Note: the PDK is modified. The flow below ran on ASAP7 with modified .lib files, in which the cells' delays, pin capacitances and power were randomly rescaled. The results are therefore not those of the original ASAP7. The other PDK files (.lef, .gds, wire RC) are unchanged.

<file path="src/rtl/decode_stage.sv">
// Instruction decode with a single ID/EX slot, load-use and write-back stall detection.
// Optional define DECODE_WB_BYPASS_EN: forward same-cycle write-back data into the operands instead of stalling.
module decode_stage (
  input  logic        clk,
  input  logic        reset,
  input  logic        if_valid,
  input  logic [31:0] if_instr,
  input  logic [31:0] if_pc,
  output logic        id_ready,
  output logic [4:0]  rf_rs,
  output logic [4:0]  rf_rt,
  input  logic [31:0] rf_rd1,
  input  logic [31:0] rf_rd2,
  input  logic        wb_regwrite,
  input  logic [4:0]  wb_reg,
  input  logic [31:0] wb_data,
  input  logic        flush,
  input  logic        ex_ready,
  output logic        ex_valid,
  output logic [31:0] ex_pc,
  output logic [31:0] ex_rs_val,
  output logic [31:0] ex_rt_val,
  output logic [31:0] ex_imm,
  output logic [5:0]  ex_op,
  output logic [5:0]  ex_funct,
  output logic [4:0]  ex_dest,
  output logic        ex_regwrite,
  output logic        ex_memread
);

  localparam logic [5:0] OP_RTYPE = 6'h00;
  localparam logic [5:0] OP_J     = 6'h02;
  localparam logic [5:0] OP_BEQ   = 6'h04;
  localparam logic [5:0] OP_BNE   = 6'h05;
  localparam logic [5:0] OP_ADDI  = 6'h08;
  localparam logic [5:0] OP_ADDIU = 6'h09;
  localparam logic [5:0] OP_SLTI  = 6'h0A;
  localparam logic [5:0] OP_ANDI  = 6'h0C;
  localparam logic [5:0] OP_ORI   = 6'h0D;
  localparam logic [5:0] OP_LUI   = 6'h0F;
  localparam logic [5:0] OP_LW    = 6'h23;
  localparam logic [5:0] OP_SW    = 6'h2B;

  typedef enum logic {
    S_EMPTY = 1'b0,
    S_FULL  = 1'b1
  } slot_state_t;

  slot_state_t state_q, state_d;

  logic [31:0] pc_q, pc_d;
  logic [31:0] rs_val_q, rs_val_d;
  logic [31:0] rt_val_q, rt_val_d;
  logic [31:0] imm_q, imm_d;
  logic [5:0]  op_q, op_d;
  logic [5:0]  funct_q, funct_d;
  logic [4:0]  dest_q, dest_d;
  logic        regwrite_q, regwrite_d;
  logic        memread_q, memread_d;

  logic [5:0]  op;
  logic [4:0]  rs;
  logic [4:0]  rt;
  logic [4:0]  rd;
  logic [15:0] imm16;

  assign op    = if_instr[31:26];
  assign rs    = if_instr[25:21];
  assign rt    = if_instr[20:16];
  assign rd    = if_instr[15:11];
  assign imm16 = if_instr[15:0];

  assign rf_rs = rs;
  assign rf_rt = rt;

  logic [4:0]  dec_dest;
  logic        dec_regwrite;
  logic        dec_memread;
  logic        uses_rt;
  logic [31:0] dec_imm;

  always_comb begin
    dec_dest     = 5'd0;
    dec_regwrite = 1'b0;
    dec_memread  = 1'b0;
    uses_rt      = 1'b0;
    case (op)
      OP_RTYPE: begin
        dec_dest     = rd;
        dec_regwrite = 1'b1;
        uses_rt      = 1'b1;
      end
      OP_ADDI, OP_ADDIU, OP_SLTI, OP_ANDI, OP_ORI, OP_LUI: begin
        dec_dest     = rt;
        dec_regwrite = 1'b1;
      end
      OP_LW: begin
        dec_dest     = rt;
        dec_regwrite = 1'b1;
        dec_memread  = 1'b1;
      end
      OP_SW, OP_BEQ, OP_BNE: uses_rt = 1'b1;
      OP_J: ;
      default: ;
    endcase
    // A write to $0 is architecturally a no-op, so never advertise it downstream.
    if (dec_dest == 5'd0) begin
      dec_regwrite = 1'b0;
    end
  end

  always_comb begin
    case (op)
      OP_ANDI, OP_ORI: dec_imm = {16'h0000, imm16};
      OP_LUI:          dec_imm = {imm16, 16'h0000};
      default:         dec_imm = {{16{imm16[15]}}, imm16};
    endcase
  end

  logic slot_full;
  logic ld_hazard;
  logic wb_hazard;
  logic hazard;
  logic accept;
  logic [31:0] rs_val;
  logic [31:0] rt_val;

  assign slot_full = (state_q == S_FULL);

  // Load result is not available until after EX/MEM, so a dependent instruction must wait.
  assign ld_hazard = slot_full & memread_q & (dest_q != 5'd0) &
                     ((dest_q == rs) | (uses_rt & (dest_q == rt)));

`ifdef DECODE_WB_BYPASS_EN
  logic wb_hit_rs;
  logic wb_hit_rt;

  assign wb_hazard = 1'b0;
  assign wb_hit_rs = wb_regwrite & (wb_reg != 5'd0) & (wb_reg == rs);
  assign wb_hit_rt = wb_regwrite & (wb_reg != 5'd0) & (wb_reg == rt);
  assign rs_val    = (rs == 5'd0) ? 32'h0 : (wb_hit_rs ? wb_data : rf_rd1);
  assign rt_val    = (rt == 5'd0) ? 32'h0 : (wb_hit_rt ? wb_data : rf_rd2);
`else
  logic [31:0] unused_wb_data;

  // Without forwarding, the register file read would return stale data this cycle.
  assign wb_hazard      = wb_regwrite & (wb_reg != 5'd0) &
                          ((wb_reg == rs) | (uses_rt & (wb_reg == rt)));
  assign rs_val         = (rs == 5'd0) ? 32'h0 : rf_rd1;
  assign rt_val         = (rt == 5'd0) ? 32'h0 : rf_rd2;
  assign unused_wb_data = wb_data;
`endif

  assign hazard   = ld_hazard | wb_hazard;
  assign id_ready = (~slot_full | ex_ready) & ~hazard & ~flush & ~reset;
  assign accept   = if_valid & id_ready;

  always_comb begin
    state_d    = state_q;
    pc_d       = pc_q;
    rs_val_d   = rs_val_q;
    rt_val_d   = rt_val_q;
    imm_d      = imm_q;
    op_d       = op_q;
    funct_d    = funct_q;
    dest_d     = dest_q;
    regwrite_d = regwrite_q;
    memread_d  = memread_q;
    if (flush) begin
      state_d = S_EMPTY;
    end else if (accept) begin
      state_d    = S_FULL;
      pc_d       = if_pc;
      rs_val_d   = rs_val;
      rt_val_d   = rt_val;
      imm_d      = dec_imm;
      op_d       = op;
      funct_d    = if_instr[5:0];
      dest_d     = dec_dest;
      regwrite_d = dec_regwrite;
      memread_d  = dec_memread;
    end else begin
      case (state_q)
        S_FULL:  if (ex_ready) state_d = S_EMPTY;
        default: state_d = S_EMPTY;
      endcase
    end
  end

  always_ff @(posedge clk) begin
    if (reset) begin
      state_q    <= S_EMPTY;
      pc_q       <= 32'h0;
      rs_val_q   <= 32'h0;
      rt_val_q   <= 32'h0;
      imm_q      <= 32'h0;
      op_q       <= 6'h0;
      funct_q    <= 6'h0;
      dest_q     <= 5'h0;
      regwrite_q <= 1'b0;
      memread_q  <= 1'b0;
    end else begin
      state_q    <= state_d;
      pc_q       <= pc_d;
      rs_val_q   <= rs_val_d;
      rt_val_q   <= rt_val_d;
      imm_q      <= imm_d;
      op_q       <= op_d;
      funct_q    <= funct_d;
      dest_q     <= dest_d;
      regwrite_q <= regwrite_d;
      memread_q  <= memread_d;
    end
  end

  assign ex_valid    = slot_full;
  assign ex_pc       = pc_q;
  assign ex_rs_val   = rs_val_q;
  assign ex_rt_val   = rt_val_q;
  assign ex_imm      = imm_q;
  assign ex_op       = op_q;
  assign ex_funct    = funct_q;
  assign ex_dest     = dest_q;
  assign ex_regwrite = regwrite_q;
  assign ex_memread  = memread_q;

endmodule

</file>
<file path="config.mk">
export PLATFORM = asap7
export DESIGN_NAME = decode_stage
export DESIGN_NICKNAME = d
export VERILOG_FILES = /design/src/rtl/decode_stage.sv
export SDC_FILE = /design/constraint.sdc
export NUM_CORES = 1
export LEC_CHECK = 0
export BUFFER_PORTS_ARGS = -buffer_cell BUFx2_ASAP7_75t_R
export CAP_MARGIN = 20
export CORE_ASPECT_RATIO = 0.75
export CORE_MARGIN = 0.75
export CORE_UTILIZATION = 30
export CORNER = WC
export CTS_CLUSTER_DIAMETER = 40
export DETAILED_ROUTE_END_ITERATION = 10
export MAX_ROUTING_LAYER = M5
export SYNTH_ARGS = -nofsm -noshare
export SYNTH_HDL_FRONTEND = slang
export SYNTH_SLANG_ARGS = --single-unit
export WC_NLDM_LIB_FILES = /design/modified/asap7sc7p5t_AO_RVT_SS_nldm_211120.lib /design/modified/asap7sc7p5t_INVBUF_RVT_SS_nldm_220122.lib /design/modified/asap7sc7p5t_OA_RVT_SS_nldm_211120.lib /design/modified/asap7sc7p5t_SIMPLE_RVT_SS_nldm_211120.lib /design/modified/asap7sc7p5t_SEQ_RVT_SS_nldm_220123.lib
</file>
<file path="constraint.sdc">
# times in ps, capacitances in fF
create_clock -name clk -period 620 [get_ports clk]
set_clock_uncertainty 5 [all_clocks]
set_input_delay 0 -clock clk [delete_from_list [all_inputs] [get_ports clk]]
set_output_delay 0 -clock clk [all_outputs]
set_load 1 [all_outputs]
</file>
<file path="asap7_excerpts/config.mk">
# Some lines of asap7/config.mk
# A value set with ?= is a default, which the design's own settings replace.
export DONT_USE_CELLS          = *x1p*_ASAP7* *xp*_ASAP7*
export DONT_USE_CELLS          += SDF* ICG*
export IO_PLACER_H             ?= M4
export IO_PLACER_V             ?= M5
export MIN_ROUTING_LAYER       ?= M2
export MIN_CLK_ROUTING_LAYER   ?= M4
export MAX_ROUTING_LAYER       ?= M7
</file>
<file path="asap7_excerpts/tech.lef">
# Some lines of asap7/lef/asap7_tech_1x_201209.lef
LAYER M1
  TYPE ROUTING ;
  DIRECTION VERTICAL ;
  PITCH 0.036 ;
  WIDTH 0.018 ;
END M1
LAYER M2
  TYPE ROUTING ;
  DIRECTION HORIZONTAL ;
  WIDTH 0.018 ;
  PITCH 0.045 0.036 ;
END M2
LAYER M3
  TYPE ROUTING ;
  DIRECTION VERTICAL ;
  PITCH 0.036 ;
  WIDTH 0.018 ;
END M3
LAYER M4
  TYPE ROUTING ;
  DIRECTION HORIZONTAL ;
  PITCH 0.048 ;
  WIDTH 0.024 ;
END M4
LAYER M5
  TYPE ROUTING ;
  DIRECTION VERTICAL ;
  PITCH 0.048 ;
  WIDTH 0.024 ;
END M5
LAYER M6
  TYPE ROUTING ;
  DIRECTION HORIZONTAL ;
  PITCH 0.064 ;
  WIDTH 0.032 ;
END M6
LAYER M7
  TYPE ROUTING ;
  DIRECTION VERTICAL ;
  PITCH 0.064 ;
  WIDTH 0.032 ;
  TYPE ROUTING ;
  DIRECTION VERTICAL ;
END M7
# Some lines of asap7/lef/asap7sc7p5t_28_R_1x_220121a.lef
SITE asap7sc7p5t
  CLASS CORE ;
  SIZE 0.054 BY 0.270 ;
END asap7sc7p5t
</file>
<file path="asap7_excerpts/setRC.tcl">
# Some lines of asap7/setRC.tcl
# kohm/um and fF/um, for estimates until the routed wires are extracted.
set_layer_rc -layer M2 -resistance 4.62311E-02 -capacitance 1.84542E-01
set_layer_rc -layer M3 -resistance 3.63251E-02 -capacitance 1.53955E-01
set_layer_rc -layer M4 -resistance 2.03083E-02 -capacitance 1.89434E-01
set_layer_rc -layer M5 -resistance 1.93005E-02 -capacitance 1.71593E-01
set_layer_rc -layer M6 -resistance 1.18619E-02 -capacitance 1.76146E-01
set_layer_rc -layer M7 -resistance 1.25311E-02 -capacitance 1.47030E-01
set_wire_rc -signal -resistance 3.23151E-02 -capacitance 1.73323E-01
set_wire_rc -clock -resistance 5.13971E-02 -capacitance 1.44549E-01
</file>
<file path="asap7_excerpts/modified/cells.lib">
/* modified .lib (not the original values) */
/* An excerpt, not the whole library; the values are the modified ones that the flow read. It holds,
   for a selection of cell families, the type with the most instances after synthesis (run 1). It
   also covers part of the worst setup path after synthesis (run 1). Some of that path's arcs have
   their delay table, with only the index points near the path's slews and loads. Of an arc's
   conditions, only those that set its delay on the path are kept. The other tables are samples, cut
   to their first index points. Units and nominal conditions, the same in each file, are given once.
   Other cells, attributes and tables are omitted. */
/* /design/modified/asap7sc7p5t_AO_RVT_SS_nldm_211120.lib (modified) */
library (asap7sc7p5t_AO_RVT_SS_nldm_211120) {
  delay_model : table_lookup;
  capacitive_load_unit (1,ff);
  leakage_power_unit : "1pW";
  time_unit : "1ps";
  voltage_unit : "1V";
  input_threshold_pct_fall : 50;
  input_threshold_pct_rise : 50;
  nom_voltage : 0.63;
  output_threshold_pct_fall : 50;
  output_threshold_pct_rise : 50;
  slew_lower_threshold_pct_fall : 10;
  slew_lower_threshold_pct_rise : 10;
  slew_upper_threshold_pct_fall : 90;
  slew_upper_threshold_pct_rise : 90;
  lu_table_template (delay_template_7x7_x1) {
    variable_1 : input_net_transition;
    variable_2 : total_output_net_capacitance;
  }
  cell (AO21x1_ASAP7_75t_R) {
    area : 0.08748;
    leakage_power () {
      value : 733.962;
    }
    pin (Y) {
      direction : output;
      function : "(A1 * A2) + (B)";
    }
    pin (A1) {
      direction : input;
      capacitance : 0.442475;
    }
    pin (A2) {
      direction : input;
      capacitance : 0.454297;
    }
    pin (B) {
      direction : input;
      capacitance : 0.455061;
    }
  }
  cell (AO22x1_ASAP7_75t_R) {
    area : 0.13122;
    pin (Y) {
      direction : output;
      function : "(A1 * A2) + (B1 * B2)";
      timing () {
        related_pin : "B2";
        timing_sense : positive_unate;
        timing_type : combinational;
        when : "(!A1 * A2 * B1)";
        cell_rise (delay_template_7x7_x1) {
          index_1 ("10, 20, 40");
          index_2 ("1.44, 2.88, 5.76");
          values ( \
            "34.7345, 44.0339, 61.8178", \
            "37.6754, 47.0705, 64.7636", \
            "43.5989, 53.0049, 70.7189" \
          );
        }
      }
    }
    pin (A1) {
      direction : input;
      capacitance : 0.298777;
    }
    pin (A2) {
      direction : input;
      capacitance : 0.327384;
    }
    pin (B1) {
      direction : input;
      capacitance : 0.318037;
    }
    pin (B2) {
      direction : input;
      capacitance : 0.340028;
    }
  }
}
/* /design/modified/asap7sc7p5t_INVBUF_RVT_SS_nldm_220122.lib (modified) */
library (asap7sc7p5t_INVBUF_RVT_SS_nldm_211120) {
  lu_table_template (delay_template_7x7_x1) {
    variable_1 : input_net_transition;
    variable_2 : total_output_net_capacitance;
  }
  power_lut_template (power_template_7x7_x1) {
    variable_1 : input_transition_time;
    variable_2 : total_output_net_capacitance;
  }
  cell (BUFx2_ASAP7_75t_R) {
    area : 0.0729;
    leakage_power () {
      value : 1301.27;
    }
    pin (Y) {
      direction : output;
      function : "A";
      timing () {
        related_pin : "A";
        timing_sense : positive_unate;
        timing_type : combinational;
        cell_rise (delay_template_7x7_x1) {
          index_1 ("5, 10, 20");
          index_2 ("1.44, 2.88, 5.76");
          values ( \
            "24.163, 29.4078, 38.9717", \
            "26.0412, 31.3093, 40.7749", \
            "29.598, 34.8187, 44.3915" \
          );
        }
      }
      internal_power () {
        related_pin : "A";
        rise_power (power_template_7x7_x1) {
          index_1 ("5, 10");
          index_2 ("1.44, 2.88, 5.76");
          values ( \
            "0.143781, 0.15033, 0.155455", \
            "0.141793, 0.148122, 0.153302" \
          );
        }
      }
    }
    pin (A) {
      direction : input;
      capacitance : 0.5065;
    }
  }
  cell (INVx1_ASAP7_75t_R) {
    area : 0.04374;
    leakage_power () {
      value : 495.011;
    }
    pin (Y) {
      direction : output;
      function : "!A";
      timing () {
        related_pin : "A";
        timing_sense : negative_unate;
        timing_type : combinational;
        cell_rise (delay_template_7x7_x1) {
          index_1 ("5, 10, 20");
          index_2 ("0.72, 1.44");
          values ( \
            "10.8303, 15.9394", \
            "12.759, 17.9034", \
            "16.5789, 21.8314" \
          );
        }
      }
    }
    pin (A) {
      direction : input;
      capacitance : 0.659793;
    }
  }
}
/* /design/modified/asap7sc7p5t_OA_RVT_SS_nldm_211120.lib (modified) */
library (asap7sc7p5t_OA_RVT_SS_nldm_211120) {
  lu_table_template (delay_template_7x7_x1) {
    variable_1 : input_net_transition;
    variable_2 : total_output_net_capacitance;
  }
  cell (OA211x2_ASAP7_75t_R) {
    area : 0.11664;
    leakage_power () {
      value : 1705.99;
    }
    pin (Y) {
      direction : output;
      function : "(A1 * B * C) + (A2 * B * C)";
      timing () {
        related_pin : "B";
        timing_sense : positive_unate;
        timing_type : combinational;
        when : "(A1 * !A2 * C)";
        cell_rise (delay_template_7x7_x1) {
          index_1 ("5, 10, 20");
          index_2 ("1.44, 2.88");
          values ( \
            "41.1922, 48.0771", \
            "42.6745, 49.5883", \
            "45.4756, 52.3823" \
          );
        }
      }
    }
    pin (A1) {
      direction : input;
      capacitance : 0.389165;
    }
    pin (A2) {
      direction : input;
      capacitance : 0.414007;
    }
    pin (B) {
      direction : input;
      capacitance : 0.31385;
    }
    pin (C) {
      direction : input;
      capacitance : 0.322634;
    }
  }
}
/* /design/modified/asap7sc7p5t_SIMPLE_RVT_SS_nldm_211120.lib (modified) */
library (asap7sc7p5t_SIMPLE_RVT_SS_nldm_211120) {
  lu_table_template (delay_template_7x7_x1) {
    variable_1 : input_net_transition;
    variable_2 : total_output_net_capacitance;
  }
  power_lut_template (power_template_7x7_x1) {
    variable_1 : input_transition_time;
    variable_2 : total_output_net_capacitance;
  }
  cell (AND3x1_ASAP7_75t_R) {
    area : 0.08748;
    leakage_power () {
      value : 919.758;
    }
    pin (Y) {
      direction : output;
      function : "(A * B * C)";
      internal_power () {
        related_pin : "C";
        rise_power (power_template_7x7_x1) {
          index_1 ("5, 10, 20");
          index_2 ("0.72, 1.44");
          values ( \
            "0.0912712, 0.0946629", \
            "0.089093, 0.0924094", \
            "0.0860589, 0.0891652" \
          );
        }
      }
    }
    pin (A) {
      direction : input;
      capacitance : 0.581588;
    }
    pin (B) {
      direction : input;
      capacitance : 0.541801;
    }
    pin (C) {
      direction : input;
      capacitance : 0.540964;
    }
  }
  cell (AND5x1_ASAP7_75t_R) {
    area : 0.11664;
    pin (Y) {
      direction : output;
      function : "(A * B * C * D * E)";
      timing () {
        related_pin : "E";
        timing_sense : positive_unate;
        timing_type : combinational;
        cell_rise (delay_template_7x7_x1) {
          index_1 ("20, 40");
          index_2 ("5.76, 11.52");
          values ( \
            "77.7855, 108.769", \
            "80.4532, 111.445" \
          );
        }
      }
    }
    pin (A) {
      direction : input;
      capacitance : 0.509885;
    }
    pin (B) {
      direction : input;
      capacitance : 0.459071;
    }
    pin (C) {
      direction : input;
      capacitance : 0.457668;
    }
    pin (D) {
      direction : input;
      capacitance : 0.457362;
    }
    pin (E) {
      direction : input;
      capacitance : 0.497664;
    }
  }
  cell (NAND2x1_ASAP7_75t_R) {
    area : 0.08748;
    leakage_power () {
      value : 489.552;
    }
    pin (Y) {
      direction : output;
      function : "(!A) + (!B)";
      timing () {
        related_pin : "A";
        timing_sense : negative_unate;
        timing_type : combinational;
        cell_rise (delay_template_7x7_x1) {
          index_1 ("5, 10, 20");
          index_2 ("0.72, 1.44, 2.88");
          values ( \
            "14.9452, 19.6842, 28.9624", \
            "16.5869, 21.3665, 30.6832", \
            "20.119, 24.8696, 34.1866" \
          );
        }
      }
    }
    pin (A) {
      direction : input;
      capacitance : 0.73067;
    }
    pin (B) {
      direction : input;
      capacitance : 0.730311;
    }
  }
  cell (NOR2x1_ASAP7_75t_R) {
    area : 0.08748;
    leakage_power () {
      value : 527.487;
    }
    pin (Y) {
      direction : output;
      function : "(!A * !B)";
      timing () {
        related_pin : "A";
        timing_sense : negative_unate;
        timing_type : combinational;
        cell_rise (delay_template_7x7_x1) {
          index_1 ("5, 10");
          index_2 ("0.72, 1.44");
          values ( \
            "11.853, 15.8056", \
            "13.2403, 17.2222" \
          );
        }
      }
    }
    pin (A) {
      direction : input;
      capacitance : 0.940205;
    }
    pin (B) {
      direction : input;
      capacitance : 0.955654;
    }
  }
  cell (OR2x2_ASAP7_75t_R) {
    area : 0.08748;
    leakage_power () {
      value : 974.927;
    }
    pin (Y) {
      direction : output;
      function : "(A) + (B)";
      timing () {
        related_pin : "B";
        timing_sense : positive_unate;
        timing_type : combinational;
        cell_rise (delay_template_7x7_x1) {
          index_1 ("10, 20, 40, 80");
          index_2 ("1.44, 2.88, 5.76");
          values ( \
            "23.4841, 28.0374, 36.4589", \
            "26.5691, 31.1603, 39.5265", \
            "32.542, 37.1162, 45.4575", \
            "41.5978, 46.3673, 54.788" \
          );
        }
      }
    }
    pin (A) {
      direction : input;
      capacitance : 0.529798;
    }
    pin (B) {
      direction : input;
      capacitance : 0.54524;
    }
  }
  cell (XNOR2x1_ASAP7_75t_R) {
    area : 0.17496;
    leakage_power () {
      value : 1761.52;
    }
    pin (Y) {
      direction : output;
      function : "(A * B) + (!A * !B)";
    }
    pin (A) {
      direction : input;
      capacitance : 1.08662;
    }
    pin (B) {
      direction : input;
      capacitance : 1.0935;
    }
  }
  cell (XOR2x2_ASAP7_75t_R) {
    area : 0.16038;
    pin (Y) {
      direction : output;
      function : "(A * !B) + (!A * B)";
      timing () {
        related_pin : "A";
        timing_sense : negative_unate;
        timing_type : combinational;
        when : "B";
        cell_rise (delay_template_7x7_x1) {
          index_1 ("40, 80, 160, 320");
          index_2 ("1.44, 2.88");
          values ( \
            "83.8686, 92.4296", \
            "96.6551, 105.21", \
            "114.493, 123.06", \
            "138.916, 147.575" \
          );
        }
      }
    }
    pin (A) {
      direction : input;
      capacitance : 0.660859;
    }
    pin (B) {
      direction : input;
      capacitance : 0.702902;
    }
  }
}
/* /design/modified/asap7sc7p5t_SEQ_RVT_SS_nldm_220123.lib (modified) */
library (asap7sc7p5t_SEQ_RVT_SS_nldm_220123) {
  lu_table_template (delay_template_7x7) {
    variable_1 : input_net_transition;
    variable_2 : total_output_net_capacitance;
  }
  power_lut_template (passive_power_template_7x1) {
    variable_1 : input_transition_time;
  }
  cell (DFFHQNx1_ASAP7_75t_R) {
    area : 0.2916;
    leakage_power () {
      value : 2329.7;
    }
    pin (QN) {
      direction : output;
      function : "IQN";
      timing () {
        related_pin : "CLK";
        timing_sense : non_unate;
        timing_type : rising_edge;
        cell_fall (delay_template_7x7) {
          index_1 ("5, 10");
          index_2 ("1.44, 2.88, 5.76");
          values ( \
            "118.967, 139.107, 168.428", \
            "121.753, 141.913, 171.242" \
          );
        }
      }
    }
    pin (CLK) {
      direction : input;
      capacitance : 0.410907;
      internal_power () {
        when : "(!D * !QN)";
        fall_power (passive_power_template_7x1) {
          index_1 ("5, 10");
          values ( \
            "0.58218, 0.579467" \
          );
        }
      }
    }
    pin (D) {
      direction : input;
      capacitance : 0.482748;
    }
    ff (IQN,IQNN) {
      clocked_on : "CLK";
      next_state : "!D";
    }
  }
}
</file>
The following results are with the modified .lib, not the original.
* Yosys cells after proc, flatten, opt, wreduce, memory -nomap -nowiden
Cells that the tools add are included.
** Storage, ports and cells
- Flip-flop bits (word level) :: 148
- Latch bits :: 0
- RAM bits :: 0
- ROM bits :: 0
- Input bits :: 171
- Output and inout bits :: 159
- Word-level logic and storage cells :: 66
- Memories kept :: 0
** Operators by class
- Add/sub/neg operators :: 0
- $mul :: 0
- Div/mod/pow operators :: 0
- Magnitude comparators :: 0
- Equality and inequality tests :: 14
- Shift operators :: 0
- Mux-type cells :: 11
- Bitwise gates (word level) :: 19
- Reductions and logical operators :: 12
** Operators with widths (count)
- $mux 32 :: 2
- $pmux 32 s2 :: 1
- $eq 6x4->1 const B :: 6
- $eq 5x5->1 :: 4
- $logic_not 5->1 :: 3
- $eq 6x3->1 const B :: 2
- $eq 6x6->1 const B :: 2
- $and 1x1->1 :: 11
- $pmux 5 s2 :: 1
- $reduce_bool 5->1 :: 2
- $reduce_or 8->1 :: 1
- $mux 1 :: 7
- $reduce_or 7->1 :: 1
- $logic_not 6->1 :: 1
- $not 1->1 :: 4
- $or 1x1->1 :: 4
- $reduce_or 2->1 :: 2
- $reduce_or 4->1 :: 1
- $reduce_and 2->1 :: 1

* Longest topological paths before layout
Gate-level depths: netlist (run 1).
- Depth after elaboration :: 13
- Mapped depth :: 9
- Depth with buffers taken out :: 6

* Least setup slack after synthesis (run 1)
Ideal clock, no wire load.
- Path kind :: register to register
- Start point :: reg dest_q[0], in the netlist ex_dest[0]
- End point :: reg funct_q[4], in the netlist ex_funct[4]
- Data arrival time :: 513.4 ps
- Data required time :: 572.7 ps
- Setup slack :: 59.3 ps
- Cell stages (with the launch flop) :: 9
- Buffers on the path :: 2
- Cells stage by stage :: DFFHQNx1 -> XOR2x2 -> AND5x1 -> AO22x1 -> AO211x2 -> BUFx3 -> OR2x2 -> OA211x2 -> BUFx2
** Between the ends
- Longest elaborated chain between the ends :: 11
- Elaborated cells on any way between the ends :: 14
** Ends and longest elaborated chain
- from (decl) :: line 57 : logic [4:0] dest_q, dest_d;
- from (signal assigned) :: line 210 : dest_q <= dest_d;
- $eq 5x5->1 :: line 132 : ((dest_q == rs) | (uses_rt & (dest_q == rt)));
- $and 1x1->1 :: line 132
- $or 1x1->1 :: line 132
- $and 1x1->1 (*) :: line 131 : assign ld_hazard = slot_full & memread_q & (dest_q != 5'd0) &
- $or 1x1->1 (*) :: line 154 : assign hazard = ld_hazard | wb_hazard;
- $not 1->1 (*) :: line 155 : assign id_ready = (~slot_full | ex_ready) & ~hazard & ~flush & ~reset;
- $and 1x1->1 (*) (3 in a row) :: line 155
- $and 1x1->1 (*) :: line 156 : assign accept = if_valid & id_ready;
- $reduce_and 2->1 (no line) (*)
- to (signal assigned) :: line 209 : funct_q <= funct_d;
- to (decl) :: line 56 : logic [5:0] funct_q, funct_d;
Every way passes the cells marked *; elsewhere a longest branch is shown, timed or not.
A chain may end at the register's enable or synchronous reset.

* Worst setup path after layout (run 1)
- Start point :: reg dest_q[4], in the netlist ex_dest[4]
- End point :: reg rt_val_q[13], in the netlist ex_rt_val[13]
** Between the ends
- Longest elaborated chain between the ends :: 11
- Elaborated cells on any way between the ends :: 14
** Ends and longest elaborated chain
- $eq 5x5->1 :: line 132
- $and 1x1->1 :: line 132
- $or 1x1->1 :: line 132
- $and 1x1->1 (*) :: line 131
- $or 1x1->1 (*) :: line 154
- $not 1->1 (*) :: line 155
- $and 1x1->1 (*) (3 in a row) :: line 155
- $and 1x1->1 (*) :: line 156
- $reduce_and 2->1 (no line) (*)
- to (signal assigned) :: line 206 : rt_val_q <= rt_val_d;
- to (decl) :: line 53 : logic [31:0] rt_val_q, rt_val_d;
Marked as above.

* Use of the excerpt's cells after synthesis (run 1)
** Cells by type
- INVx1 :: count 153, area 6.692 um2
- DFFHQNx1 :: count 148, area 43.157 um2
- BUFx2 :: count 115, area 8.384 um2
- AND3x1 :: count 97, area 8.486 um2
- NOR2x1 :: count 85, area 7.436 um2
- AO21x1 :: count 82, area 7.173 um2
- OA211x2 :: count 69, area 8.048 um2
- OR2x2 :: count 42, area 3.674 um2
- AND5x1 :: count 6, area 0.700 um2
- NAND2x1 :: count 6, area 0.525 um2
- XNOR2x1 :: count 5, area 0.875 um2
- XOR2x2 :: count 5, area 0.802 um2
- AO22x1 :: count 2, area 0.262 um2
- other types (16) :: count 88, area 9.462 um2
- all cells :: count 903, area 105.676 um2

* Slew, load and delay along the worst setup path after synthesis (run 1)
Ideal clock, no wire load.
** Start of the path
- Path kind :: register to register
- Launch clock arrival :: 0.0 ps
** Arcs
- DFFHQNx1 :: pins CLK to QN, edge in and out rise to fall, input transition 0.0 ps, fanout 5, output load 3.70 fF, cell delay 144.6 ps, output arrival 144.6 ps
- XOR2x2 :: pins A to Y, edge in and out fall to rise, input transition 96.3 ps, fanout 1, output load 0.50 fF, cell delay 94.7 ps, output arrival 239.3 ps
- AND5x1 :: pins E to Y, edge in and out rise to rise, input transition 22.5 ps, fanout 1, output load 0.34 fF, cell delay 49.0 ps, output arrival 288.3 ps
- AO22x1 :: pins B2 to Y, edge in and out rise to rise, input transition 16.6 ps, fanout 3, output load 2.05 fF, cell delay 40.6 ps, output arrival 328.9 ps
- AO211x2 :: pins C to Y, edge in and out rise to rise, input transition 35.4 ps, fanout 8, output load 4.62 fF, cell delay 49.6 ps, output arrival 378.5 ps
- BUFx3 :: pins A to Y, edge in and out rise to rise, input transition 39.9 ps, fanout 10, output load 6.08 fF, cell delay 44.5 ps, output arrival 423.0 ps
- OR2x2 :: pins B to Y, edge in and out rise to rise, input transition 34.9 ps, fanout 1, output load 0.31 fF, cell delay 27.4 ps, output arrival 450.5 ps
- OA211x2 :: pins B to Y, edge in and out rise to rise, input transition 8.7 ps, fanout 1, output load 0.51 fF, cell delay 37.8 ps, output arrival 488.3 ps
- BUFx2 :: pins A to Y, edge in and out rise to rise, input transition 17.2 ps, fanout 1, output load 0.48 fF, cell delay 25.1 ps, output arrival 513.4 ps
** End of the path
- Data arrival time :: 513.4 ps
- Data required time :: 572.7 ps
- Setup slack :: 59.3 ps

The following results are with the modified .lib, not the original.
==> PnR_summary.wiki, run 1 <==
{| class="wikitable"
! Metric !! Value
|-
| Cell type contributing the most total cell area after synthesis || DFFHQNx1
|-
| Setup crit end || ex_rt_val[13]$_SDFFE_PP0P_
|-
| H-tree Lvls || 4
|-
| Hold Path Class || in -> reg
|-
| Vias after detailed routing || 10.1k
|-
| Total number of placement rows || 59
|-
| Number of synthesized register bits || 148
|-
| Detailed-route DRC error count || 0
|-
| I/O pin cnt || 330
|-
| Max-slew violations || 0
|-
| Final RePlAce weighted congestion || about 0.60
|-
| Global-route wire length before repair || 4450 µm
|-
| Proportion of layout cells with a drive suffix above 1 || 58.6%
|-
| Leading cell types by total area after synthesis || DFFHQNx1 41%, AND3x1 8.0%, BUFx2 7.9%
|-
| Wire length per cell || 1.93 µm
|-
| DRC marker count from the first detailed-route iteration || about 180
|-
| Top cell type's share of synthesized area || 40.8%
|-
| Final critical-path required period || 599 ps
|-
| Antenna-violating nets left || 0
|-
| Number of global-route vias before repair || 9141
|-
| Post-route clock period utilization || 96.7%
|-
| CP arrival || 673 ps
|-
| Clock network latency to the later pin of the worst-skew pair || 111 ps
|-
| Fraction of the yosys area taken by sequential cells || about two fifths
|-
| Count of synthesis-stage warnings from yosys || 1
|-
| Number of detailed-route iterations in the first pass || 4
|-
| Die height || 17.8 µm
|-
| Slew at the pin with the worst max-slew slack || ~250 ps
|-
| Clk pin slew, worst setup/hold paths || 18 ps
|-
| Power density over cell area || 4410 nW/µm²
|-
| Critical path origin || ex_dest[4]$_SDFFE_PP0P_
|-
| Capture point of the worst reg-to-reg path || ex_rt_val[13]$_SDFFE_PP0P_
|-
| Net count after synthesis || 1074
|-
| Launching element type of the critical path || flip-flop
|-
| Clk buf depth || 2
|-
| Static power due to leakage || 1520 nW
|-
| Most used cells in the layout excluding fill and tap cells || 711 x BUFx2, 152 x INVx1, 148 x DFFHQNx1
|-
| Die width || 23.2 µm
|-
| Average vias per placed instance || about 6
|-
| Required arrival time at the worst endpoint || 693 ps
|-
| Post-synthesis instance total || between 900 and 1k
|-
| Status || completed
|-
| Average footprint of a synthesized cell || 0.117 µm²
|-
| Total detailed-routing wirelength || 3170 µm
|-
| Most common cell after layout, fill and taps aside || BUFx2
|-
| Largest voltage drop on the vdd net || slightly below 3 mV
|-
| Area enclosed by the die boundary || 411 µm²
|-
| Pin count of the biggest net entering global routing || 59
|-
| Number of max-capacitance violations reported || 0
|-
| Total routing resource utilization after global routing || a little over a tenth
|-
| CTS Root Buffer Type || BUFx8
|-
| Reg2Reg Depth || 8
|-
| TritonCTS clock tree || done
|-
| Ant diodes || 0
|-
| Mapped cell area || 106 µm²
|-
| Final #Nets || around 1.7k
|-
| Launch point of the worst reg-to-reg path || ex_dest[4]$_SDFFE_PP0P_
|-
| Internal reg-to-reg setup slack || 21 ps
|-
| Fmax || around 1700 MHz
|-
| Final number of hold-violating endpoints || 0
|-
| Critical path class || reg -> reg
|-
| CP endpoint kind || flip-flop
|-
| Final HPWL from detailed placement || ~2000 µm
|-
| Finish-stage setup viols || 0
|-
| Final Worst Setup Slack || 20.7 ps
|-
| Num CTS Buffers || 17
|-
| Post-synthesis cell type count || 29
|-
| Overflow after GRT || 0
|-
| Core area || 345 µm²
|-
| Number of sinks handled by clock tree synthesis || 148
|-
| Instance count along the most critical hold path || 6
|-
| Pre-CTS setup slack || between 30 and 40 ps
|-
| Max transition margin || 22.8%
|-
| Unrepaired setup endpoints after global routing || false
|-
| P&R area growth vs syn || 51.0%
|-
| Number of fillers in the final layout || between 1.5k and 2k
|-
| Initial Util || 30.6%
|-
| Critical-path maximum fanout || 40
|-
| Port-buffer cells || 297
|-
| Sum Neg Setup Slack || 0 ps
|}
[metrics by stage]
stage / power, mW / util, % / hold slack (ps) / std cells / area, µm²
after floorplan: 0.369 / - / 1.60 / 903 / 106
after detailed placement: 0.395 / 35.5 / 35.9 / 1201 / 123
final: 0.703 / 46.3 / 3.15 / 1644 / 160
after global routing: 0.720 / 46.3 / 1.82 / 1644 / 160
after CTS: 0.693 / 42.8 / -75.3 / 1482 / 148
after global placement: 0.395 / 35.5 / 35.7 / 1201 / 123
[final cells by class]
class	count	area (µm²)	area share [%]
timing repair buffer	723	53.3	33.4
multi-input combinational	469	45.9	28.8
sequential	148	43.2	27.0
inverter	154	6.77	4.24
clock buffer	21	6.08	3.81
tap	118	3.44	2.16
clock inverter	11	0.962	0.603
[what timing repair did]
action,4_1_cts,5_1_grt
setup buffers,0,1
hold buffers,249,161
endpoints found under the setup margin,0,56
endpoints found under the hold margin,142,120
gates resized for setup,0,1
[worst min path at each step]
stage / from / end / slack, ps
finish: if_instr[0] / ex_imm[0]$_SDFFE_PP0P_ / 3
global route: if_instr[0] / ex_imm[0]$_SDFFE_PP0P_ / 2
CTS: if_instr[13] / ex_imm[13]$_SDFFE_PP0P_ / -75
detailed placement: rf_rd1[30] / ex_rs_val[30]$_SDFFE_PP0P_ / 36
global placement: rf_rd1[18] / ex_rs_val[18]$_SDFFE_PP0P_ / 36
floorplan: if_instr[31] / ex_op[5]$_SDFFE_PP0P_ / 2
[layer usage]
metal	wire, µm	track usage [%]	vias up
M1	-	-	4050
M2	1240	19.8	5139
M3	1460	15.2	688
M4	314	3.33	199
M5	163	3.31	0
M6	0	-	0
M7	0	-	-
[flip-flops by register name, indices dropped and copies added (netlist names)]
register,count
ex_imm,32
ex_pc,32
ex_rs_val,32
ex_rt_val,32
ex_funct,6
ex_op,6
ex_dest,5
ex_memread,1
ex_regwrite,1
ex_valid,1
[cell families after synthesis]
logic type,share of synthesized area [%]
compound gates,16.7
xor+xnor,3.17
buf+inv,15.7
flops,40.8
simple gates,23.6
[cell usage after synthesis, drive strengths merged]
library cell and instances:
INV 154, AO22 2, OR2 42, AND2 6
OR5 1, AOI211 2, XOR2 10, XNOR2 10
DFFHQN 148, AND4 6, NAND2 7, AO21 82
OR4 5, OA211 69, NOR2 85, OR3 24
AND3 98, OAI21 4, BUF 132, AOI21 2
AND5 6, AO211 2, OA21 6
[power by group]
part	leakage, nW	internal [mW]	switching [mW]
combinational	1130	0.0604	0.0440
clock	102	0.179	0.105
sequential	287	0.307	0.00556
total	1520	0.547	0.155
[worst max-delay path, cell delays in order (launching register included)]
cell      delay (ps)
DFFHQNx1         156
XOR2x2            89
AND5x1            29
AO22x1            47
AOI211x1          34
BUFx4             88
AND3x1            49
BUFx2             27
AO21x1            22
(Power assumes the default switching activity.)
==> run 2: changes to the inputs <==
Settings changed: CORE_MARGIN 0.75 to 1.5.
The following results are with the modified .lib, not the original.
==> run 2 against run 1 <==
  * First-iteration DRC count decreased by 10%
  * Fmax decreased by 0.14%
  * Count of clock-buffer cells in the layout unchanged
  * Register-to-register slack about the same
  * Sequential power about the same
  * Worst hold slack improved by 3.8 ps
  * Via count increased by 1.1%
  * Sequential share of layout area about the same
  * Flip-flop and latch count unchanged
  * Worst setup slack got worse by 0.84 ps
==> PnR_summary.wiki, run 2 (synthesis results as in run 1) <==
{| class="wikitable"
! Metric !! Value
|-
| Final number of hold-violating endpoints || 0
|-
| Max transition margin || between 20% and 30%
|-
| Total Power Consumption || about 700 µW
|-
| Fmax || around 1700 MHz
|-
| CP endpoint kind || flip-flop
|-
| Number of detailed-route iterations in the first pass || 4
|-
| Global-route wire length before repair || 4710 µm
|-
| Filler-free cell count of the finished design || 1647
|-
| Longest individual stage delay on the worst path || 150 ps
|-
| Area enclosed by the die boundary || 475 µm²
|-
| Wire length per cell || 2.05 µm
|-
| Total number of placement rows || a little under 60
|-
| Die width || about 25 µm
|-
| Clk buf depth || 2
|-
| Max-slew violations || 0
|-
| Slew at the pin with the worst max-slew slack || 249 ps
|-
| Port-buffer cells || 297
|-
| Required arrival time at the worst endpoint || 694 ps
|-
| Capture point of the worst reg-to-reg path || ex_rt_val[9]$_SDFFE_PP0P_
|-
| Die height || 19.3 µm
|-
| Unrepaired setup endpoints after global routing || false
|-
| P&R area growth vs syn || 51.3%
|-
| Final RePlAce weighted congestion || 0.608
|-
| Sum Neg Setup Slack || 0 ps
|-
| Pin count of the biggest net entering global routing || 69
|-
| Total detailed-routing wirelength || 3380 µm
|-
| Number of fillers in the final layout || 1689
|-
| DRC marker count from the first detailed-route iteration || between 150 and 200
|-
| Total routing resource utilization after global routing || between 10% and 20%
|-
| CP arrival || 674 ps
|-
| Critical path class || reg -> reg
|-
| Final critical-path required period || 600 ps
|-
| Static power due to leakage || about 1500 nW
|-
| Final Worst Setup Slack || 19.9 ps
|-
| Cell Chain, Critical Path || XOR2x2 -> AND5x1 -> AO22x1 -> AOI211x1 -> BUFx6f -> BUFx3 -> AND3x1 -> BUFx2 -> AO21x1
|-
| H-tree Lvls || 4
|-
| TritonCTS clock tree || done
|-
| HP Start || if_instr[29]
|-
| Critical-path cell with the highest stage delay || DFFHQNx1
|-
| Placed insts || 1204
|-
| Hold path endpoint || ex_memread$_SDFFE_PP0P_
|-
| Final HPWL from detailed placement || between 2000 and 2500 µm
|-
| Launch point of the worst reg-to-reg path || ex_dest[1]$_SDFFE_PP0P_
|-
| Hold Path Class || in -> reg
|-
| Internal reg-to-reg setup slack || 20 ps
|-
| Power density over cell area || 4360 nW/µm²
|-
| Instance count along the most critical hold path || 6
|-
| Overflow after GRT || 0
|-
| Hold Worst Slack || 6.95 ps
|-
| Launching element type of the critical path || flip-flop
|-
| Most common cell after layout, fill and taps aside || BUFx2
|-
| CTS Root Buffer Type || BUFx8
|-
| Pre-CTS setup slack || 29.3 ps
|-
| Most used cells in the layout excluding fill and tap cells || 710 x BUFx2, 152 x INVx1, 148 x DFFHQNx1
|-
| Status || completed
|-
| Finish-stage setup viols || 0
|-
| I/O pin cnt || 330
|-
| Critical-path maximum fanout || 25
|-
| Clock network latency to the later pin of the worst-skew pair || 111 ps
|-
| Largest voltage drop on the vdd net || 2.84 mV
|-
| Initial Util || 30.6%
|-
| Family with the most delay on the worst path || flip-flops
|-
| Final #Nets || 1688
|-
| Num CTS Buffers || 17
|-
| Clk pin slew, worst setup/hold paths || 19 ps
|-
| Proportion of layout cells with a drive suffix above 1 || 58.7%
|-
| Number of sinks handled by clock tree synthesis || around 150
|-
| Final core area utilization || 46.3%
|-
| Ant diodes || 0
|-
| Detailed-route DRC error count || 0
|-
| Number of buffer and inverter stages on the critical path || 3
|-
| Number of global-route vias before repair || 9037
|-
| Core area || 345 µm²
|-
| Vias after detailed routing || 10.2k
|-
| Antenna-violating nets left || 0
|-
| Finished layout cell area || 160 µm²
|-
| Average vias per placed instance || 6.19
|-
| Placement Cell Area || 123 µm²
|-
| Reg2Reg Depth || 9
|-
| Number of max-capacitance violations reported || 0
|-
| Post-route clock period utilization || a little over nine tenths
|}
run 2: changes by cell type in the layout (fill, tap and decap cells not counted):
| cell | change |
|---|---|
| INVx3 | -3 |
| INVx5 | -1 |
| BUFx6f | +3 |
| INVx6 | -1 |
| BUFx3 | +4 |
| BUFx2 | -1 |
| INVx2 | +4 |
| BUFx5 | -2 |
run 2: worst max path at each step:
stage          depth (start not counted)                    start  slack [ps]                    endpoint
2_1_floorplan                          8  ex_dest[0]$_SDFFE_PP0P_          59    ex_funct[4]$_SDFFE_PP0P_
3_3_place_gp                           9  ex_dest[0]$_SDFFE_PP0P_          33  ex_rt_val[12]$_SDFFE_PP0P_
3_5_place_dp                           9  ex_dest[0]$_SDFFE_PP0P_          29  ex_rt_val[12]$_SDFFE_PP0P_
4_1_cts                               10  ex_dest[0]$_SDFFE_PP0P_           7   ex_rs_val[0]$_SDFFE_PP0P_
5_1_grt                                9  ex_dest[1]$_SDFFE_PP0P_           2   ex_rt_val[6]$_SDFFE_PP0P_
6_report                               9  ex_dest[1]$_SDFFE_PP0P_          20   ex_rt_val[9]$_SDFFE_PP0P_
run 2: report_power, final:
| group | switching [mW] | internal (mW) |
|---|---|---|
| clock | 0.101 | 0.176 |
| sequential | 0.00534 | 0.307 |
| combinational | 0.0446 | 0.0609 |
run 2: tightest hold or removal path, cell delays in order:
cell and delay [ps]:
BUFx2 19, BUFx2 33, BUFx2 34, NOR2x1 14
AND5x1 29, AO21x1 23
run 2: final cells by class:
class / instances / area [µm²] / area share [%]
clock buffers: 21 / 6.08 / 3.80
clock inverters: 10 / 0.758 / 0.474
inverters: 154 / 6.77 / 4.23
multi-input cells: 469 / 45.9 / 28.7
flip-flops and latches: 148 / 43.2 / 27.0
well taps: 118 / 3.44 / 2.15
repair buffers: 727 / 53.7 / 33.6
run 2: timing repair:
action | 4_1_cts | 5_1_grt
gates resized for setup | 0 | 2
hold endpoints to repair | 142 | 106
hold buffers | 249 | 159
setup buffers | 0 | 4
endpoints found under the setup margin | 0 | 41
run 2: layer usage:
layer	routed length, µm	global-route usage [%]	vias to the layer above
M1	-	-	4055
M2	1290	17.6	5253
M3	1530	13.9	667
M4	338	3.56	212
M5	219	3.92	0
M6	0	-	0
M7	0	-	-
==> run 3: changes to the inputs <==
Settings changed: ABC_AREA set to 1, CORE_MARGIN 1.5 to unset.
The following results are with the modified .lib, not the original.
==> run 3 against run 2 <==
  * The run now ends with negative hold slack unresolved
  * First-iteration DRC count fell by 14%
  * Die area grew 7.5%
  * Global-route usage increased by 0.64 points
  * Flip-flop and latch count stayed put
  * Sequential share of layout area fell by 4.6 points
  * Combinational power rose by 23%
  * Via count increased by 18%
  * Core utilization shrank 0.085 points
  * Cell area is 20% higher
  * Fmax grew 1.8%
  * Total power increased by 2.9%
  * Count of clock-buffer cells in the layout increased by 2
  * Highest routed layer unchanged
==> PnR_summary.wiki, run 3 <==
{| class="wikitable"
! Metric !! Value
|-
| Xor/xnor share of the synthesized area || 0.379%
|-
| Max transition margin || 11.8%
|-
| Post-route clock period utilization || 95.1%
|-
| CP endpoint kind || flip-flop
|-
| Core area || around 420 µm²
|-
| Final #Nets || 2012
|-
| Wire length per cell || between 1.5 and 2 µm
|-
| Clock network latency to the later pin of the worst-skew pair || approximately 120 ps
|-
| Commonest cells post-synth || 181 x INVx1, 169 x OAI21x1, 165 x NAND2x1, 150 x AOI21x1, 148 x DFFHQNx1
|-
| Die width || between 20 and 30 µm
|-
| Number of detailed-route iterations in the first pass || 4
|-
| Final number of hold-violating endpoints || 1
|-
| Vias after detailed routing || around 12k
|-
| Total number of placement rows || 65
|-
| Number of synthesized register bits || 148
|-
| Cell type contributing the most total cell area after synthesis || DFFHQNx1
|-
| Finished layout cell area || 192 µm²
|-
| Power density over cell area || roughly 3700 nW/µm²
|-
| Final RePlAce weighted congestion || ~0.58
|-
| Most used cells in the layout excluding fill and tap cells || 816 x BUFx2, 180 x INVx1, 169 x OAI21x1
|-
| Main combinational cell family by area after synthesis || compound AO/OA/AOI/OAI gates
|-
| Largest voltage drop on the vdd net || 1.92 mV
|-
| Fmax || roughly 1700 MHz
|-
| Hold Path Class || in -> reg
|-
| Fraction of the yosys area taken by sequential cells || 34.0%
|-
| Num CTS Buffers || 17
|-
| Total detailed-routing wirelength || 3770 µm
|-
| Share of synthesized cell area in and, or, nand and nor gates || 23.0%
|-
| Sum Neg Setup Slack || 0 ps
|-
| Number of cells upsized or downsized after cts || 0
|-
| P&R area growth vs syn || 51.4%
|-
| Cell Chain, Critical Path || BUFx3 -> NOR2x1 -> NOR2x1 -> NAND3x1 -> NOR2x1 -> AOI21x1 -> OAI21x1 -> NOR3x2 -> BUFx5 -> BUFx6f -> NAND2x1 -> BUFx2 -> AOI21x1 -> BUFx2
|-
| CP arrival || 665 ps
|-
| Detailed-route DRC error count || 0
|-
| Failing checks || negative hold slack
|-
| Ant diodes || 0
|-
| Family with the most delay on the worst path || buffers and inverters
|-
| Post-synthesis cell type count || 27
|-
| Slew at the pin with the worst max-slew slack || 282 ps
|-
| Static power due to leakage || between 1500 and 2000 nW
|-
| Most frequently used cell type in the post-synthesis netlist || INVx1
|-
| Mapped cell area || 127 µm²
|-
| M3 routing resource usage after global routing || between 15 and 20%
|-
| Number of buffer and inverter stages on the critical path || 5
|-
| Total routing resource utilization after global routing || 10.9%
|-
| Final HPWL from detailed placement || 2360 µm
|-
| Leading cell types by total area after synthesis || DFFHQNx1 34%, OAI21x1 16%, AOI21x1 14%
|-
| Average vias per placed instance || 6.07
|-
| Clk buf depth || 2
|-
| Required arrival time at the worst endpoint || 696 ps
|-
| Overflow after GRT || 0
|-
| Count of synthesis-stage warnings from yosys || 1
|-
| Status || finished, violations left
|-
| Port-buffer cells || just under 300
|-
| Most frequently used flop master after synthesis || DFFHQNx1
|-
| I/O pin cnt || 330
|-
| Fraction of registers with async set or reset after synthesis || 0%
|-
| Area enclosed by the die boundary || 511 µm²
|-
| DRC marker count from the first detailed-route iteration || 140
|-
| Most common cell after layout, fill and taps aside || BUFx2
|-
| Initial Util || 30.5%
|-
| Pin count of the biggest net entering global routing || 61
|-
| Longest individual stage delay on the worst path || 123 ps
|-
| Launching element type of the critical path || flip-flop
|-
| M4 capacity usage during global routing || 3.93%
|-
| CTS Root Buffer Type || BUFx8
|-
| Antenna-violating nets left || 0
|-
| TritonCTS clock tree || done
|-
| Number of sinks handled by clock tree synthesis || 148
|-
| Top cell type's share of synthesized area || 34.0%
|-
| Post-synthesis compound-gate area fraction || between 20 and 30%
|-
| Critical Path Most Common Cell || NOR2x1
|-
| H-tree Lvls || 4
|-
| Average footprint of a synthesized cell || 0.119 µm²
|-
| Hold Worst Slack || -0.386 ps
|-
| Proportion of layout cells with a drive suffix above 1 || 53.0%
|-
| Number of max-capacitance violations reported || 0
|-
| Critical path class || reg -> reg
|-
| Die height || 19.8 µm
|-
| Unrepaired setup endpoints after global routing || false
|-
| Post-synthesis instance total || 1065
|-
| Post-synthesis adder-cell area fraction || 0%
|-
| Placement Cell Area || 147 µm²
|-
| Finish-stage setup viols || 0
|-
| Clk pin slew, worst setup/hold paths || 19 ps
|-
| Number of global-route vias before repair || 10.7k
|-
| Global-route M2 utilization || 18.1%
|-
| Layer carrying the most global-route usage || M2
|-
| Critical-path maximum fanout || 28
|-
| Net count after synthesis || 1236
|-
| Critical-path cell with the highest stage delay || DFFHQNx1
|-
| Global-route wire length before repair || 5390 µm
|-
| Final critical-path required period || around 600 ps
|-
| Max-slew violations || 0
|}
run 3: cell count changes after synthesis, moves of 69 or more:
| cell | previous run | this run |
|---|---|---|
| OAI21x1 | 4 | 169 |
| NAND2x1 | 6 | 165 |
| AOI21x1 | 2 | 150 |
| AND3x1 | 97 | 1 |
| AND2x2 | 6 | 95 |
| AO21x1 | 82 | 2 |
| OA211x2 | 69 | 0 |
run 3: per-stage QoR:
stage | total power [mW] | cells | hold WS [ps] | worst slack, ps | util, %
6_report | 0.717 | 1982 | -0.386 | 30.6 | 46.3
5_1_grt | 0.737 | 1982 | 0.0144 | 8.07 | 46.3
4_1_cts | 0.702 | 1768 | -77.4 | 3.47 | 42.5
3_5_place_dp | 0.405 | 1431 | 26.2 | 46.4 | 35.4
3_3_place_gp | 0.404 | 1431 | 25.9 | 53.4 | 35.4
2_1_floorplan | 0.377 | 1065 | -1.41 | 121 | -
run 3: timing repair:
item,in CTS,in global routing
setup buffers,9,3
pin swaps,0,1
hold buffers,298,211
endpoints found under the setup margin,1,1
hold endpoints to repair,148,108
run 3: cell families (layout without fill, tap and decap cells):
family / Yosys count / after routing
flops: 148 / 148
compound gates: 326 / 326
simple gates: 320 / 320
buf+inv: 268 / 1055
xor+xnor: 3 / 3
run 3: power by group:
group,leakage (nW),switching (mW),total [mW],internal (mW)
Clock,99.2,0.0984,0.280,0.182
Combinational,1290,0.0621,0.132,0.0688
Sequential,283,0.00207,0.304,0.302
Total,1680,0.163,0.717,0.553
run 3: path summary, 6_finish.rpt:
check	start	to	slack, ps	depth (start not counted)
max	ex_dest[2]$_SDFFE_PP0P_	ex_pc[20]$_SDFFE_PP0P_	31	14
min	if_instr[11]	ex_imm[27]$_SDFFE_PP0P_	-0.4	7
max reg2reg	ex_dest[2]$_SDFFE_PP0P_	ex_pc[20]$_SDFFE_PP0P_	31	14
min reg2reg	ex_rt_val[18]$_SDFFE_PP0P_	ex_rt_val[18]$_SDFFE_PP0P_	122	3
run 3: routing by layer:
metal  share of wire (%)  routed length (µm)  vias to the layer above
M6                     0                   0                        0
M7                     0                   0                        -
M4                   8.9                 335                      208
M3                    48                1800                      661
M5                   5.1                 191                        0
M1                     -                   -                     4840
M2                    38                1440                     6318
run 3: final cells by class:
class                   count  area [µm²]
clock buffers              23        6.34
clock inverters             7       0.510
fillers                  2049         224
inverters                 183        8.09
multi-input cells         649        67.8
flip-flops and latches    148        43.2
well taps                 130        3.79
repair buffers            842        62.7
run 3: worst register-to-register path, stage by stage, from the launching register on:
cell      delay, ps
DFFHQNx1        123
BUFx3            47
NOR2x1           18
NOR2x1           17
NAND3x1          27
NOR2x1           18
AOI21x1          25
OAI21x1          29
NOR3x2           20
BUFx5            50
BUFx6f           58
NAND2x1          25
BUFx2            34
AOI21x1          18
BUFx2            34
